### src/rtl/mdio_peripheral_pkg.sv
// ============================================================================
// Module      : mdio_peripheral_pkg
// Description : Shared MDIO frame constants, state encoding and helpers.
// Revision    : 1.0 - initial release
// ============================================================================
`default_nettype none

package mdio_peripheral_pkg;

  typedef enum logic [2:0] {
    S_IDLE  = 3'd0,
    S_ST    = 3'd1,
    S_OP    = 3'd2,
    S_PHYAD = 3'd3,
    S_REGAD = 3'd4,
    S_TA    = 3'd5,
    S_WDATA = 3'd6,
    S_RDATA = 3'd7
  } mdio_state_t;

  localparam logic [1:0] c_OP_READ    = 2'b10;
  localparam logic [1:0] c_OP_WRITE   = 2'b01;
  localparam logic [1:0] c_ST_PATTERN = 2'b01;
  localparam logic [1:0] c_TA_WRITE   = 2'b10;

  // Index of the last MDC rise belonging to each field
  localparam logic [4:0] c_EDGE_ST_END   = 5'd1;
  localparam logic [4:0] c_EDGE_OP_END   = 5'd3;
  localparam logic [4:0] c_EDGE_PHY_END  = 5'd8;
  localparam logic [4:0] c_EDGE_REG_END  = 5'd13;
  localparam logic [4:0] c_EDGE_TA_END   = 5'd15;
  localparam logic [4:0] c_EDGE_DATA_END = 5'd31;

  function automatic logic is_valid_op(input logic [1:0] op);
    return (op == c_OP_READ) || (op == c_OP_WRITE);
  endfunction

endpackage

`default_nettype wire

### src/rtl/mdio_peripheral_mdc_edge_detect.sv
// ============================================================================
// Module      : mdc_edge_detect
// Description : Registers MDC on CLK and flags its rising and falling edges.
// Revision    : 1.0 - initial release
// ============================================================================
`default_nettype none

module mdc_edge_detect (
  input  logic CLK,
  input  logic RESET,
  input  logic MDC,
  output logic rise,
  output logic fall
);

  logic r_mdc_q;

  always_ff @(posedge CLK or negedge RESET) begin
    if (!RESET) begin
      r_mdc_q <= 1'b0;
    end else begin
      r_mdc_q <= MDC;
    end
  end

  assign rise = MDC & ~r_mdc_q;
  assign fall = ~MDC & r_mdc_q;

endmodule

`default_nettype wire

### src/rtl/mdio_peripheral.sv
// ============================================================================
// Module      : mdio_peripheral
// Description : MDIO (clause 22) management-frame target with register port.
// Revision    : 1.0 - initial release
// ============================================================================
`default_nettype none

module mdio_peripheral
  import mdio_peripheral_pkg::*;
#(
  parameter logic [4:0] PHY_ADDR = 5'd1
) (
  input  logic        CLK,
  input  logic        RESET,
  input  logic        MDC,
  input  logic        MDIO_OE,
  input  logic        MDIO_OUT,
  output logic        MDIO_IN,
  output logic [4:0]  REG_ADDR,
  input  logic [15:0] REG_RDATA,
  output logic [15:0] REG_WDATA,
  output logic        REG_WE,
  output logic        BUSY,
  output logic        FRAME_ERR
);

  logic        w_rise;
  logic        w_fall;
  logic [15:0] w_bits;
  logic        w_oe_chk;
  logic        w_abort;

  mdio_state_t r_state;
  logic [4:0]  r_cnt;
  logic [14:0] r_in_sh;
  logic        r_is_read;
  logic        r_match;
  logic        r_rd_active;
  logic [4:0]  r_regad;
  logic        r_addr_pend;
  logic        r_cap_pend;
  logic [15:0] r_shift;

  mdc_edge_detect u_edge (
    .CLK   (CLK),
    .RESET (RESET),
    .MDC   (MDC),
    .rise  (w_rise),
    .fall  (w_fall)
  );

  // Most recent bits including the one being sampled on this rise
  assign w_bits = {r_in_sh, MDIO_OUT};

  always_comb begin
    w_oe_chk = 1'b0;
    case (r_state)
      S_ST, S_OP, S_PHYAD: w_oe_chk = 1'b1;
      S_REGAD:             w_oe_chk = r_match;
      S_TA, S_WDATA:       w_oe_chk = r_match & ~r_is_read;
      default:             w_oe_chk = 1'b0;
    endcase
  end

  assign w_abort = (w_oe_chk & ~MDIO_OE)
                 | ((r_state == S_ST) && (w_bits[1:0] != c_ST_PATTERN))
                 | ((r_state == S_OP) && (r_cnt == c_EDGE_OP_END) && !is_valid_op(w_bits[1:0]))
                 | ((r_state == S_TA) && (r_cnt == c_EDGE_TA_END) && r_match && !r_is_read
                    && (w_bits[1:0] != c_TA_WRITE));

  always_ff @(posedge CLK or negedge RESET) begin
    if (!RESET) begin
      r_state     <= S_IDLE;
      r_cnt       <= 5'd0;
      r_in_sh     <= 15'd0;
      r_is_read   <= 1'b0;
      r_match     <= 1'b0;
      r_rd_active <= 1'b0;
      r_regad     <= 5'd0;
      r_addr_pend <= 1'b0;
      r_cap_pend  <= 1'b0;
      r_shift     <= 16'd0;
      MDIO_IN     <= 1'b1;
      REG_ADDR    <= 5'd0;
      REG_WDATA   <= 16'd0;
      REG_WE      <= 1'b0;
      BUSY        <= 1'b0;
      FRAME_ERR   <= 1'b0;
    end else begin
      REG_WE      <= 1'b0;
      FRAME_ERR   <= 1'b0;
      r_addr_pend <= 1'b0;
      // Address goes out one CLK after edge 13, read data is taken one CLK later
      r_cap_pend  <= r_addr_pend & r_rd_active;
      if (r_addr_pend) REG_ADDR <= r_regad;
      if (r_cap_pend)  r_shift  <= REG_RDATA;

      if (w_rise) begin
        r_in_sh <= w_bits[14:0];
        if (r_state == S_IDLE) begin
          if (MDIO_OE && !MDIO_OUT) begin
            r_state <= S_ST;
            r_cnt   <= c_EDGE_ST_END;
            BUSY    <= 1'b1;
          end
        end else if (w_abort) begin
          r_state     <= S_IDLE;
          r_cnt       <= 5'd0;
          r_rd_active <= 1'b0;
          BUSY        <= 1'b0;
          FRAME_ERR   <= 1'b1;
        end else begin
          r_cnt <= r_cnt + 5'd1;
          case (r_state)
            S_ST: r_state <= S_OP;
            S_OP: if (r_cnt == c_EDGE_OP_END) begin
              r_state   <= S_PHYAD;
              r_is_read <= (w_bits[1:0] == c_OP_READ);
            end
            S_PHYAD: if (r_cnt == c_EDGE_PHY_END) begin
              r_state <= S_REGAD;
              r_match <= (w_bits[4:0] == PHY_ADDR);
            end
            S_REGAD: if (r_cnt == c_EDGE_REG_END) begin
              r_state     <= S_TA;
              r_regad     <= w_bits[4:0];
              r_addr_pend <= 1'b1;
              r_rd_active <= r_is_read & r_match;
            end
            S_TA: if (r_cnt == c_EDGE_TA_END) begin
              r_state <= r_is_read ? S_RDATA : S_WDATA;
            end
            S_WDATA: if (r_cnt == c_EDGE_DATA_END) begin
              r_state <= S_IDLE;
              BUSY    <= 1'b0;
              if (r_match) begin
                REG_WE    <= 1'b1;
                REG_WDATA <= w_bits;
              end
            end
            S_RDATA: if (r_cnt == c_EDGE_DATA_END) begin
              r_state     <= S_IDLE;
              r_rd_active <= 1'b0;
              BUSY        <= 1'b0;
            end
            default: r_state <= S_IDLE;
          endcase
        end
      end

      if (w_fall) begin
        if (r_rd_active && (r_state == S_TA) && (r_cnt == c_EDGE_TA_END)) begin
          MDIO_IN <= 1'b0;
        end else if (r_rd_active && (r_state == S_RDATA)) begin
          MDIO_IN <= r_shift[15];
          r_shift <= {r_shift[14:0], 1'b0};
        end else begin
          MDIO_IN <= 1'b1;
        end
      end
    end
  end

endmodule

`default_nettype wire
### config.mk
export PLATFORM = ihp-sg13g2
export DESIGN_NAME = mdio_peripheral
export DESIGN_NICKNAME = d
export VERILOG_FILES = /design/src/rtl/mdio_peripheral_pkg.sv /design/src/rtl/mdio_peripheral_mdc_edge_detect.sv /design/src/rtl/mdio_peripheral.sv
export SDC_FILE = /design/constraint.sdc
export NUM_CORES = 1
export LEC_CHECK = 0
export ABC_AREA = 0
export ABC_CLOCK_PERIOD_IN_PS = 1800
export BUFFER_PORTS_ARGS = -buffer_cell sg13g2_buf_2
export CAP_MARGIN = 25
export CORE_MARGIN = 25
export CORE_UTILIZATION = 25
export DETAILED_ROUTE_END_ITERATION = 8
export PLACE_DENSITY = 0.47
export SLEW_MARGIN = 20
export SYNTH_ARGS = -nofsm -noshare
export SYNTH_HDL_FRONTEND = slang
export SYNTH_SLANG_ARGS = --single-unit
### constraint.sdc
create_clock -name CLK -period 1.8 [get_ports CLK]
set_clock_uncertainty 0.05 [all_clocks]
set_input_delay 0.09 -clock CLK [delete_from_list [all_inputs] [get_ports CLK]]
set_output_delay 0.09 -clock CLK [all_outputs]
set_load 0.01 [all_outputs]
==> out/qor.txt, run 1 <==
max-slew violation total from the final report: 0
depth of the worst register-to-register path: 8
source of the critical timing path: r_cnt[3]$_DFFE_PN0P_
Final setup viols: 0
share of power burned in combinational logic: 10.8%
DRC viols: 0
TritonCTS Buffers: 17
Post-Route WL: 11400 microns
final design utilization: 32.4%
final worst-path cycle share: 91.3%
wire length on Metal2: 5800 microns
Clk Latency, worst-skew pair: 0.29 ns
path class of the lowest-slack min-delay path: in2reg
residual antenna-violating net count after detailed routing: 0
Internal: 4.16 mW
part of the power in the clock network: 37.0%
First-pass DRT Iterations: 4
H-Tree Depth: 4
P_leak: 1090 nW
areal power density over the cells: 645 nW/um^2
antenna violations before repair: 0
outcome: complete, but fails checks
sw power: 0.962 mW
routed wl Metal4: 53 microns
Slew @ Worst Pin: 0.287 ns
share of post-route cells with drive strength above 1: 16.7%
initial standard-cell utilization of the core: 25.7%
amount of wire on Metal3 after detailed routing: 5600 microns
arrival time at the worst endpoint: 1.77 ns
post-synthesis cell type with the largest combined area: dfrbpq_1
worst hold path startpoint: MDIO_OE
most frequently used flop master after synthesis: dfrbpq_1
number of max-fanout violations in the final report: 1
post-synthesis cell count: 320
clock sink total: 75
count of unique library cells instantiated by Yosys: 28
global-route wire length before repair: 17900 microns
synthesized flop and latch total: 75
peak supply drop: 4.36 mV
first-iteration detailed-routing DRC count: 64
input/output buffers: 45
class of the most critical setup path: reg2reg
num rows: 41
register area share after synthesis: 58.2%
Slew Limit Headroom: 88.6%
worst setup margin: 0.157 ns
Final Wtd Congestion: 0.485
Worst Hold Path Cells: 4
cell at the root of the clock tree: buf_8
vias per cell: 5.94
Register Area: 3670 sq um
max_cap viols: 0
setup slack at placement: 0.116 ns
clock transition time at the flip-flop clock pins of the worst setup and hold paths: 0.03 ns
detailed-route via count: 2560
synth top area cells: dfrbpq_1 58%, mux2_1 12%, o21ai_1 3.7%
count of inserted antenna diode cells: 0
die extent in y: 209 microns
area used by multi-input combinational logic: 2380 sq um
area enclosed by the die boundary: 43700 sq um
Worst Setup Start Kind: flop
Worst R2R Start: r_cnt[3]$_DFFE_PN0P_
leading cell type by number of instances after synthesis: dfrbpq_1
Syn Std Cell Area: 6320 sq um
part of the power in registers: 52.2%
number of hold-slack violations in the final timing report: 0
design area: 7950 sq um
number of top-level pins: 46
fraction of power spent switching nets: 18.8%
number of nets at the end of the flow: 449
CTS tree: built
number of global-route vias before repair: 2770
routed len/inst: 26.6 microns
count of synthesis-stage warnings from yosys: 1
RSZ-0062 raised after global routing: false
area fraction of the dominant cell type after synthesis: 58.2%
total power draw: 5.12 mW
tap cells: 0
Mapped Nets: 341
violations in the final reports: fanout limit
Avg Inst Size Synth: 19.7 sq um
area of the core: 24500 sq um
Synth-to-Final Area Change: 25.8%
maximum frequency from static timing analysis: 609 MHz
clock period minus final worst setup slack: 1.64 ns
Worst Path Max Fanout: 7
Die X: 209 microns
most frequent cells after synthesis: 75 x dfrbpq_1, 42 x mux2_1, 29 x nand2_1, 26 x o21ai_1, 24 x a21oi_1
buffer levels on the longest clock path: 2
fillcell total: 1574
pin count of the biggest net entering global routing: 17
Req. time, crit path: 1.92 ns
endpoint type of the worst setup path: flop
Setup Fix Bufs, Post-CTS: 0
total global-route track usage: 3.60%
post-detailed-placement cell area: 6860 sq um
Sum Neg Setup Slack: 0 ns
DP HPWL: 8750 microns
grt total ovfl: 0
critical path, stage by stage, from the launching register on:
cell and delay [ns]:
dfrbpq_1 0.23, nor2b_2 0.18, nand3_1 0.16, nor3_2 0.16
a221oi_1 0.14, buf_1 0.17, nand3_1 0.06, buf_1 0.17
mux2_1 0.20
through the flow:
step / hold WS (ns) / cells
floorplan: 0.0722 / 320
global placement: 0.151 / 390
detailed placement: 0.150 / 390
CTS: 0.126 / 431
global route: 0.139 / 431
finish: 0.130 / 431
placed cells by master, fill, tap and decap left out, types with 4 or more instances in the layout:
cell / n
a21o_1: 9
a21oi_1: 24
and2_1: 6
buf_1: 40
buf_16: 16
buf_2: 48
dfrbpq_1: 75
dlygate4sd3_1: 19
inv_1: 15
mux2_1: 42
nand2_1: 29
nand2b_1: 9
nand3_1: 9
nand4_1: 4
nor2_1: 9
nor2b_1: 20
nor3_1: 7
o21ai_1: 26
area by class of cell:
type	instances	share of cell area, %
repair buffers	109	13.4
clock inverters	5	0.342
inverters	10	0.685
multi-input cells	215	29.9
clock buffers	17	9.43
flip-flops and latches	75	46.2
metal layers:
metal	GRT usage (%)	share of wire [%]
Metal3	6.42	49
Metal2	8.13	51
Metal4	0	0.46
Metal5	0	0
registers in the layout, indices dropped and copies added (netlist names), 3 cells and up:
register,flops
REG_WDATA,16
r_in_sh,15
r_state,3
REG_ADDR,5
r_regad,5
r_cnt,5
r_shift,16
power groups by stage:
stage,logic (mW),clock network [mW],registers [mW]
floorplan,0.383,0,2.66
global placement,0.533,0,2.70
detailed placement,0.526,0,2.70
CTS,0.558,1.93,2.68
global route,0.615,1.99,2.70
finish,0.553,1.89,2.68
final timing paths:
kind	end	slack [ns]
max	r_regad[0]$_DFFE_PN0P_	0.16
min	BUSY$_DFFE_PN0P_	0.13
max reg2reg	r_regad[0]$_DFFE_PN0P_	0.16
min reg2reg	r_shift[6]$_DFF_PN0_	0.22
max in group asynchronous	REG_WDATA[4]$_DFFE_PN0P_	0.84
min in group asynchronous	REG_ADDR[3]$_DFFE_PN0P_	0.34
cell families after synthesis:
family                 count (synthesis)  synth area share [%]
AND/OR/NAND/NOR                      107                  15.1
flip-flops                            75                  58.2
AO/OA/AOI/OAI                         65                  10.2
multiplexers                          42                  12.1
buffers and inverters                 30                  4.25
XOR/XNOR                               1                 0.230
repair_timing:
| action | 4_1_cts | 5_1_grt |
|---|---|---|
| hold buffers | 19 | 0 |
| setup endpoints to repair | 0 | 5 |
| resized for setup | 0 | 1 |
| endpoints found under the hold margin | 23 | 0 |
Power figures use the tool's default switching activity.
==> run 2: changes to the inputs <==
Settings changed: ABC_AREA 0 to 1, SYNTH_HIERARCHICAL set to 1.
==> run 2 against run 1 <==
Compared with the run above: the run still ends with fanout limit unresolved; largest cell class unchanged; critical path depth is 2 higher; cell area is 0.18% lower; cell count increased by 19%; power decreased by 2.1%; worst hold slack hardly changed.
==> out/qor.txt, run 2 <==
Final setup viols: 0 (unchanged)
Req. time, crit path: 1.91 ns (was 1.92 ns)
number of nets at the end of the flow: 531 (was 449)
area enclosed by the die boundary: 43700 sq um (about the same)
RSZ-0062 raised after global routing: false (unchanged)
fraction of power spent switching nets: 20.3% (was 18.8%)
final worst-path cycle share: 90.7% (was 91.3%)
share of power burned in combinational logic: 11.3% (was 10.8%)
sw power: 1.02 mW (was 0.962 mW)
most used cells in the layout excluding fill and tap cells: 82 x inv_1, 75 x dfrbpq_1, 72 x nand2_1 (was 75 x dfrbpq_1, 48 x buf_2, 42 x mux2_1)
Internal: 4.00 mW (was 4.16 mW)
area of the core: 24500 sq um (unchanged)
clock period minus final worst setup slack: 1.63 ns (was 1.64 ns)
global-route wire length before repair: 18800 microns (was 17900 microns)
most frequent cells after synthesis: 77 x inv_1, 75 x dfrbpq_1, 72 x nand2_1, 63 x o21ai_1, 24 x a21oi_1 (was 75 x dfrbpq_1, 42 x mux2_1, 29 x nand2_1, 26 x o21ai_1, 24 x a21oi_1)
Synth-to-Final Area Change: 25.4% (was 25.8%)
areal power density over the cells: 632 nW/um^2 (was 645 nW/um^2)
most frequent standard cell in the layout excluding fill and tap cells: inv_1 (was dfrbpq_1)
Worst Path Max Fanout: 8 (was 7)
tap cells: 0 (unchanged)
post-synthesis cell count: 406 (was 320)
register area share after synthesis: 58.1% (was 58.2%)
max_cap viols: 0 (unchanged)
maximum frequency from static timing analysis: 612 MHz (was 609 MHz)
Syn Std Cell Area: 6330 sq um (was 6320 sq um)
clock sink total: 75 (unchanged)
outcome: complete, but fails checks (unchanged)
routed wl Metal4: 193 microns (was 53 microns)
number of max-fanout violations in the final report: 1 (unchanged)
synth top area cells: dfrbpq_1 58%, o21ai_1 9.0%, nand2_1 8.3% (was dfrbpq_1 58%, mux2_1 12%, o21ai_1 3.7%)
initial standard-cell utilization of the core: 25.8% (was 25.7%)
endpoint type of the worst setup path: flop (unchanged)
number of hold-slack violations in the final timing report: 0 (unchanged)
Slew Limit Headroom: 90.7% (was 88.6%)
input/output buffers: 45 (unchanged)
antenna violations before repair: 0 (unchanged)
amount of wire on Metal3 after detailed routing: 5830 microns (was 5600 microns)
part of the power in the clock network: 37.8% (was 37.0%)
synthesized flop and latch total: 75 (unchanged)
count of inserted antenna diode cells: 0 (unchanged)
total global-route track usage: 3.78% (was 3.60%)
top flop regs: REG_WDATA (16), r_shift (16), r_in_sh (15) (unchanged)
clock transition time at the flip-flop clock pins of the worst setup and hold paths: 0.03 ns (about the same)
die extent in y: 209 microns (about the same)
Worst Setup Start Kind: flop (unchanged)
First-pass DRT Iterations: 4 (unchanged)
DP HPWL: 9110 microns (was 8750 microns)
final hold slack: 0.129 ns (was 0.130 ns)
buffer levels on the longest clock path: 2 (unchanged)
final design utilization: 32.3% (was 32.4%)
most frequently used flop master after synthesis: dfrbpq_1 (unchanged)
Die X: 209 microns (about the same)
DRC viols: 0 (unchanged)
vias per cell: 5.65 (was 5.94)
post-detailed-placement cell area: 6850 sq um (was 6860 sq um)
Sum Neg Setup Slack: 0 ns (unchanged)
number of global-route vias before repair: 3081 (was 2770)
pin count of the biggest net entering global routing: 17 (unchanged)
violations in the final reports: fanout limit (unchanged)
count of unique library cells instantiated by Yosys: 24 (was 28)
leading cell type by number of instances after synthesis: inv_1 (was dfrbpq_1)
total power draw: 5.02 mW (was 5.12 mW)
design area: 7930 sq um (was 7950 sq um)
count of synthesis-stage warnings from yosys: 4 (was 1)
max-slew violation total from the final report: 0 (unchanged)
part of the power in registers: 50.9% (was 52.2%)
path class of the lowest-slack min-delay path: in2reg (unchanged)
num rows: 41 (unchanged)
detailed-route via count: 2900 (was 2560)
grt total ovfl: 0 (unchanged)
arrival time at the worst endpoint: 1.74 ns (was 1.77 ns)
TritonCTS Buffers: 17 (unchanged)
number of top-level pins: 46 (unchanged)
Post-Route WL: 11900 microns (was 11400 microns)
post-synthesis cell type with the largest combined area: dfrbpq_1 (unchanged)
residual antenna-violating net count after detailed routing: 0 (unchanged)
peak supply drop: 3.50 mV (was 4.36 mV)
wire length on Metal2: 5900 microns (was 5800 microns)
routed len/inst: 23.2 microns (was 26.6 microns)
P_leak: 1080 nW (was 1090 nW)
cell at the root of the clock tree: buf_8 (unchanged)
share of post-route cells with drive strength above 1: 14.0% (was 16.7%)
area fraction of the dominant cell type after synthesis: 58.1% (was 58.2%)
class of the most critical setup path: reg2reg (unchanged)
first-iteration detailed-routing DRC count: 104 (was 64)
CTS tree: built (unchanged)
Slew @ Worst Pin: 0.234 ns (was 0.287 ns)
Mapped Nets: 427 (was 341)
H-Tree Depth: 4 (unchanged)
Clk Latency, worst-skew pair: 0.30 ns (was 0.29 ns)
Setup Fix Bufs, Post-CTS: 0 (unchanged)
Final Wtd Congestion: 0.496 (was 0.485)
Avg Inst Size Synth: 15.6 sq um (was 19.7 sq um)
[run 2: changes by cell type in the layout (fill, tap and decap cells not counted), sizes merged, moves of 12 or more]
cell and delta:
inv +70, mux2 -37, nand2 +43, nor2 +16
nor2b -21, nor3 +12, o21ai +37
[run 2: worst max-delay path, cell delays in order, from the launching register on]
cell and delay (ns):
dfrbpq_1 0.24, inv_1 0.12, nor2_1 0.08, nand3b_1 0.09
nor2_1 0.06, nor2_2 0.06, nand3_1 0.20, nor2_2 0.14
nand2_2 0.17, buf_1 0.18, o21ai_1 0.12
[run 2: kinds of logic (layout without fill, tap and decap cells)]
kind of cell	after synthesis	in the layout	share of synthesized area [%]
and+or+nand+nor	139	139	17.9
buffers and inverters	96	203	9.44
AOI/OAI and AO/OA	91	91	13.2
DFF	75	75	58.1
muxes	5	5	1.43
[run 2: what timing repair did]
item                      CTS  global route
hold buffers               19             0
hold endpoints to repair   22             0
gates resized for setup     0             0
[run 2: area by class of cell]
type                            instances  area, sq um
Inverter                               80          441
Sequential cell                        75         3670
Multi-Input combinational cell        235         2060
Fill cell                            1651        16600
Clock inverter                          5         27.2
Clock buffer                           17          749
Timing Repair Buffer                  101          987
[run 2: worst paths after layout]
| kind | from | endpoint | slack, ns | cells after the start |
|---|---|---|---|---|
| setup reg to reg | r_state[2]$_DFFE_PN0P_ | REG_WDATA[9]$_DFFE_PN0P_ | 0.17 | 10 |
| hold reg to reg | r_rd_active$_DFFE_PN0P_ | r_cap_pend$_DFF_PN0_ | 0.22 | 2 |
| max in group asynchronous | RESET | r_shift[4]$_DFF_PN0_ | 0.81 | 4 |
| setup / recovery | r_state[2]$_DFFE_PN0P_ | REG_WDATA[9]$_DFFE_PN0P_ | 0.17 | 10 |
| hold / removal | MDIO_OE | BUSY$_DFFE_PN0P_ | 0.13 | 5 |
| min in group asynchronous | RESET | REG_WDATA[7]$_DFFE_PN0P_ | 0.35 | 2 |
[run 2: power groups by stage]
stage	Combinational, mW	Sequential (mW)	Clock [mW]
global placement	0.543	2.57	0
CTS	0.572	2.55	1.93
finish	0.569	2.55	1.89
global route	0.646	2.57	2.00
detailed placement	0.543	2.57	0
floorplan	0.388	2.54	0
[run 2: stage by stage]
step,cells,worst slack (ns)
6_report,513,0.167
3_5_place_dp,472,0.184
5_1_grt,513,0.00999
3_3_place_gp,472,0.235
4_1_cts,513,0.192
2_1_floorplan,406,0.574
[run 2: per-layer routing]
| metal | vias to the layer above | global-route usage (%) | share of wire (%) |
|---|---|---|---|
| Metal1 | 1566 | - | - |
| Metal2 | 1296 | 8.49 | 49 |
| Metal3 | 38 | 6.77 | 49 |
| Metal4 | 0 | 0 | 1.6 |
| Metal5 | - | 0 | 0 |
==> run 3: changes to the inputs <==
Settings changed: CAP_MARGIN 25 to not set, CORE_ASPECT_RATIO set to 1.5.
==> run 3 against run 2 <==
Compared with the run above: the run still ends with fanout limit unresolved; sequential share of layout area hardly changed; highest routed layer unchanged; utilization is 0.45 points lower; worst hold slack worse by 0.12 ns; clock-buffer cell count stayed put; largest power group unchanged; register-to-register slack hardly changed; fmax is 0.54% lower; via count is 0.45% lower; flip-flop and latch count stayed put; setup slack worse by 0.0089 ns.
==> out/qor.txt, run 3 (synthesis results as in run 2) <==
class of the most critical setup path: reg2reg (unchanged)
maximum frequency from static timing analysis: 609 MHz (was 612 MHz)
max-slew violation total from the final report: 0 (unchanged)
number of nets at the end of the flow: 531 (unchanged)
clock period minus final worst setup slack: 1.64 ns (was 1.63 ns)
DRC viols: 0 (unchanged)
Resized Gates After CTS: 0 (unchanged)
worst setup margin: 0.158 ns (was 0.167 ns)
path class of the lowest-slack min-delay path: in2reg (unchanged)
TritonCTS Buffers: 17 (unchanged)
Slew Limit Headroom: 90.7% (about the same)
P_leak: 1100 nW (was 1080 nW)
design area: 7930 sq um (about the same)
Die X: 180 microns (was 209 microns)
final worst-path cycle share: 91.2% (was 90.7%)
number of max-fanout violations in the final report: 1 (unchanged)
final design utilization: 31.9% (was 32.3%)
outcome: complete, but fails checks (unchanged)
die extent in y: 245 microns (was 209 microns)
number of global-route vias before repair: 3064 (was 3081)
number of top-level pins: 46 (unchanged)
Req. time, crit path: 1.91 ns (about the same)
setup slack at placement: 0.170 ns (was 0.184 ns)
Final setup viols: 0 (unchanged)
buffer levels on the longest clock path: 2 (unchanged)
antenna violations before repair: 0 (unchanged)
areal power density over the cells: 634 nW/um^2 (was 632 nW/um^2)
detailed-route via count: 2887 (was 2900)
endpoint type of the worst setup path: flop (unchanged)
number of hold-slack violations in the final timing report: 0 (unchanged)
Sum Neg Setup Slack: 0 ns (unchanged)
initial standard-cell utilization of the core: 25.4% (was 25.8%)
first-iteration detailed-routing DRC count: 93 (was 104)
count of inserted antenna diode cells: 0 (unchanged)
pin count of the biggest net entering global routing: 17 (unchanged)
tap cells: 0 (unchanged)
Worst Path Max Fanout: 8 (unchanged)
final hold slack: 0.0112 ns (was 0.129 ns)
vias per cell: 5.63 (was 5.65)
First-pass DRT Iterations: 4 (unchanged)
area enclosed by the die boundary: 44000 sq um (was 43700 sq um)
share of post-route cells with drive strength above 1: 14.8% (was 14.0%)
H-Tree Depth: 4 (unchanged)
num rows: 51 (was 41)
top flop regs: REG_WDATA (16), r_shift (16), r_in_sh (15) (unchanged)
area of the core: 24900 sq um (was 24500 sq um)
Final Wtd Congestion: 0.501 (was 0.496)
total global-route track usage: 3.93% (was 3.78%)
global-route wire length before repair: 19300 microns (was 18800 microns)
Worst Setup Start Kind: flop (unchanged)
Clk Latency, worst-skew pair: 0.29 ns (was 0.30 ns)
clock transition time at the flip-flop clock pins of the worst setup and hold paths: 0.03 ns (about the same)
most used cells in the layout excluding fill and tap cells: 82 x inv_1, 75 x dfrbpq_1, 72 x nand2_1 (unchanged)
CTS tree: built (unchanged)
Post-Route WL: 12100 microns (was 11900 microns)
clock sink total: 75 (unchanged)
Slew @ Worst Pin: 0.234 ns (about the same)
DP HPWL: 9430 microns (was 9110 microns)
peak supply drop: 7.73 mV (was 3.50 mV)
max_cap viols: 0 (unchanged)
Synth-to-Final Area Change: 25.4% (about the same)
input/output buffers: 45 (unchanged)
most frequent standard cell in the layout excluding fill and tap cells: inv_1 (unchanged)
arrival time at the worst endpoint: 1.75 ns (was 1.74 ns)
RSZ-0062 raised after global routing: false (unchanged)
routed len/inst: 23.7 microns (was 23.2 microns)
grt total ovfl: 0 (unchanged)
violations in the final reports: fanout limit (unchanged)
residual antenna-violating net count after detailed routing: 0 (unchanged)
cell at the root of the clock tree: buf_8 (unchanged)
post-detailed-placement cell area: 6850 sq um (about the same)
## run 3: final timing paths
check / cells past startpoint / slack [ns] / start / endpoint
worst max-delay path: 11 / 0.16 / r_state[2]$_DFFE_PN0P_ / r_state[1]$_DFFE_PN0P_
worst min-delay path: 5 / 0.01 / REG_RDATA[7] / r_shift[7]$_DFF_PN0_
worst max register to register: 11 / 0.16 / r_state[2]$_DFFE_PN0P_ / r_state[1]$_DFFE_PN0P_
worst min register to register: 2 / 0.23 / r_in_sh[12]$_DFFE_PN0P_ / r_in_sh[13]$_DFFE_PN0P_
max in group asynchronous: 5 / 0.83 / RESET / r_shift[14]$_DFF_PN0_
min in group asynchronous: 2 / 0.31 / RESET / REG_WE$_DFF_PN0_
## run 3: worst max-delay path, cell delays in order (launching register included)
cell and delay [ns]:
dfrbpq_1 0.27, inv_1 0.14, nor2_1 0.12, nand3b_1 0.18, nor2_1 0.11, nor2_2 0.06, nand3_1 0.06, buf_2 0.10
nand2_1 0.12, a21oi_1 0.15, nor2_1 0.06, nor2_1 0.09
## run 3: per-layer routing
| layer | wire length [microns] | global-route usage, % | up-vias |
|---|---|---|---|
| Metal1 | - | - | 1570 |
| Metal2 | 6560 | 9.72 | 1274 |
| Metal3 | 5280 | 6.27 | 43 |
| Metal4 | 302 | 0.00994 | 0 |
| Metal5 | 0 | 0 | - |
## run 3: area by class of cell
cell class / instances / area (sq um)
Clock buffer: 17 / 749
Timing Repair Buffer: 101 / 985
Inverter: 80 / 441
Sequential cell: 75 / 3670
Fill cell: 1651 / 17000
Clock inverter: 5 / 27.2
Multi-Input combinational cell: 235 / 2060
## run 3: through the flow
| step | total power [mW] | instances |
|---|---|---|
| after detailed placement | 3.11 | 471 |
| after floorplan | 2.93 | 406 |
| after global routing | 5.22 | 513 |
| final | 5.03 | 513 |
| after global placement | 3.12 | 471 |
| after CTS | 5.05 | 511 |
## run 3: report_power, final
part	total (mW)	internal, mW	switching [mW]
Clock	1.89	1.34	0.555
Combinational	0.582	0.208	0.374
Sequential	2.55	2.46	0.0909
## run 3: repair_timing
| item | in CTS | in global routing |
|---|---|---|
| hold buffers | 18 | 0 |
| hold endpoints to repair | 20 | 0 |
| setup buffers | 0 | 2 |
| setup endpoints to repair | 0 | 4 |
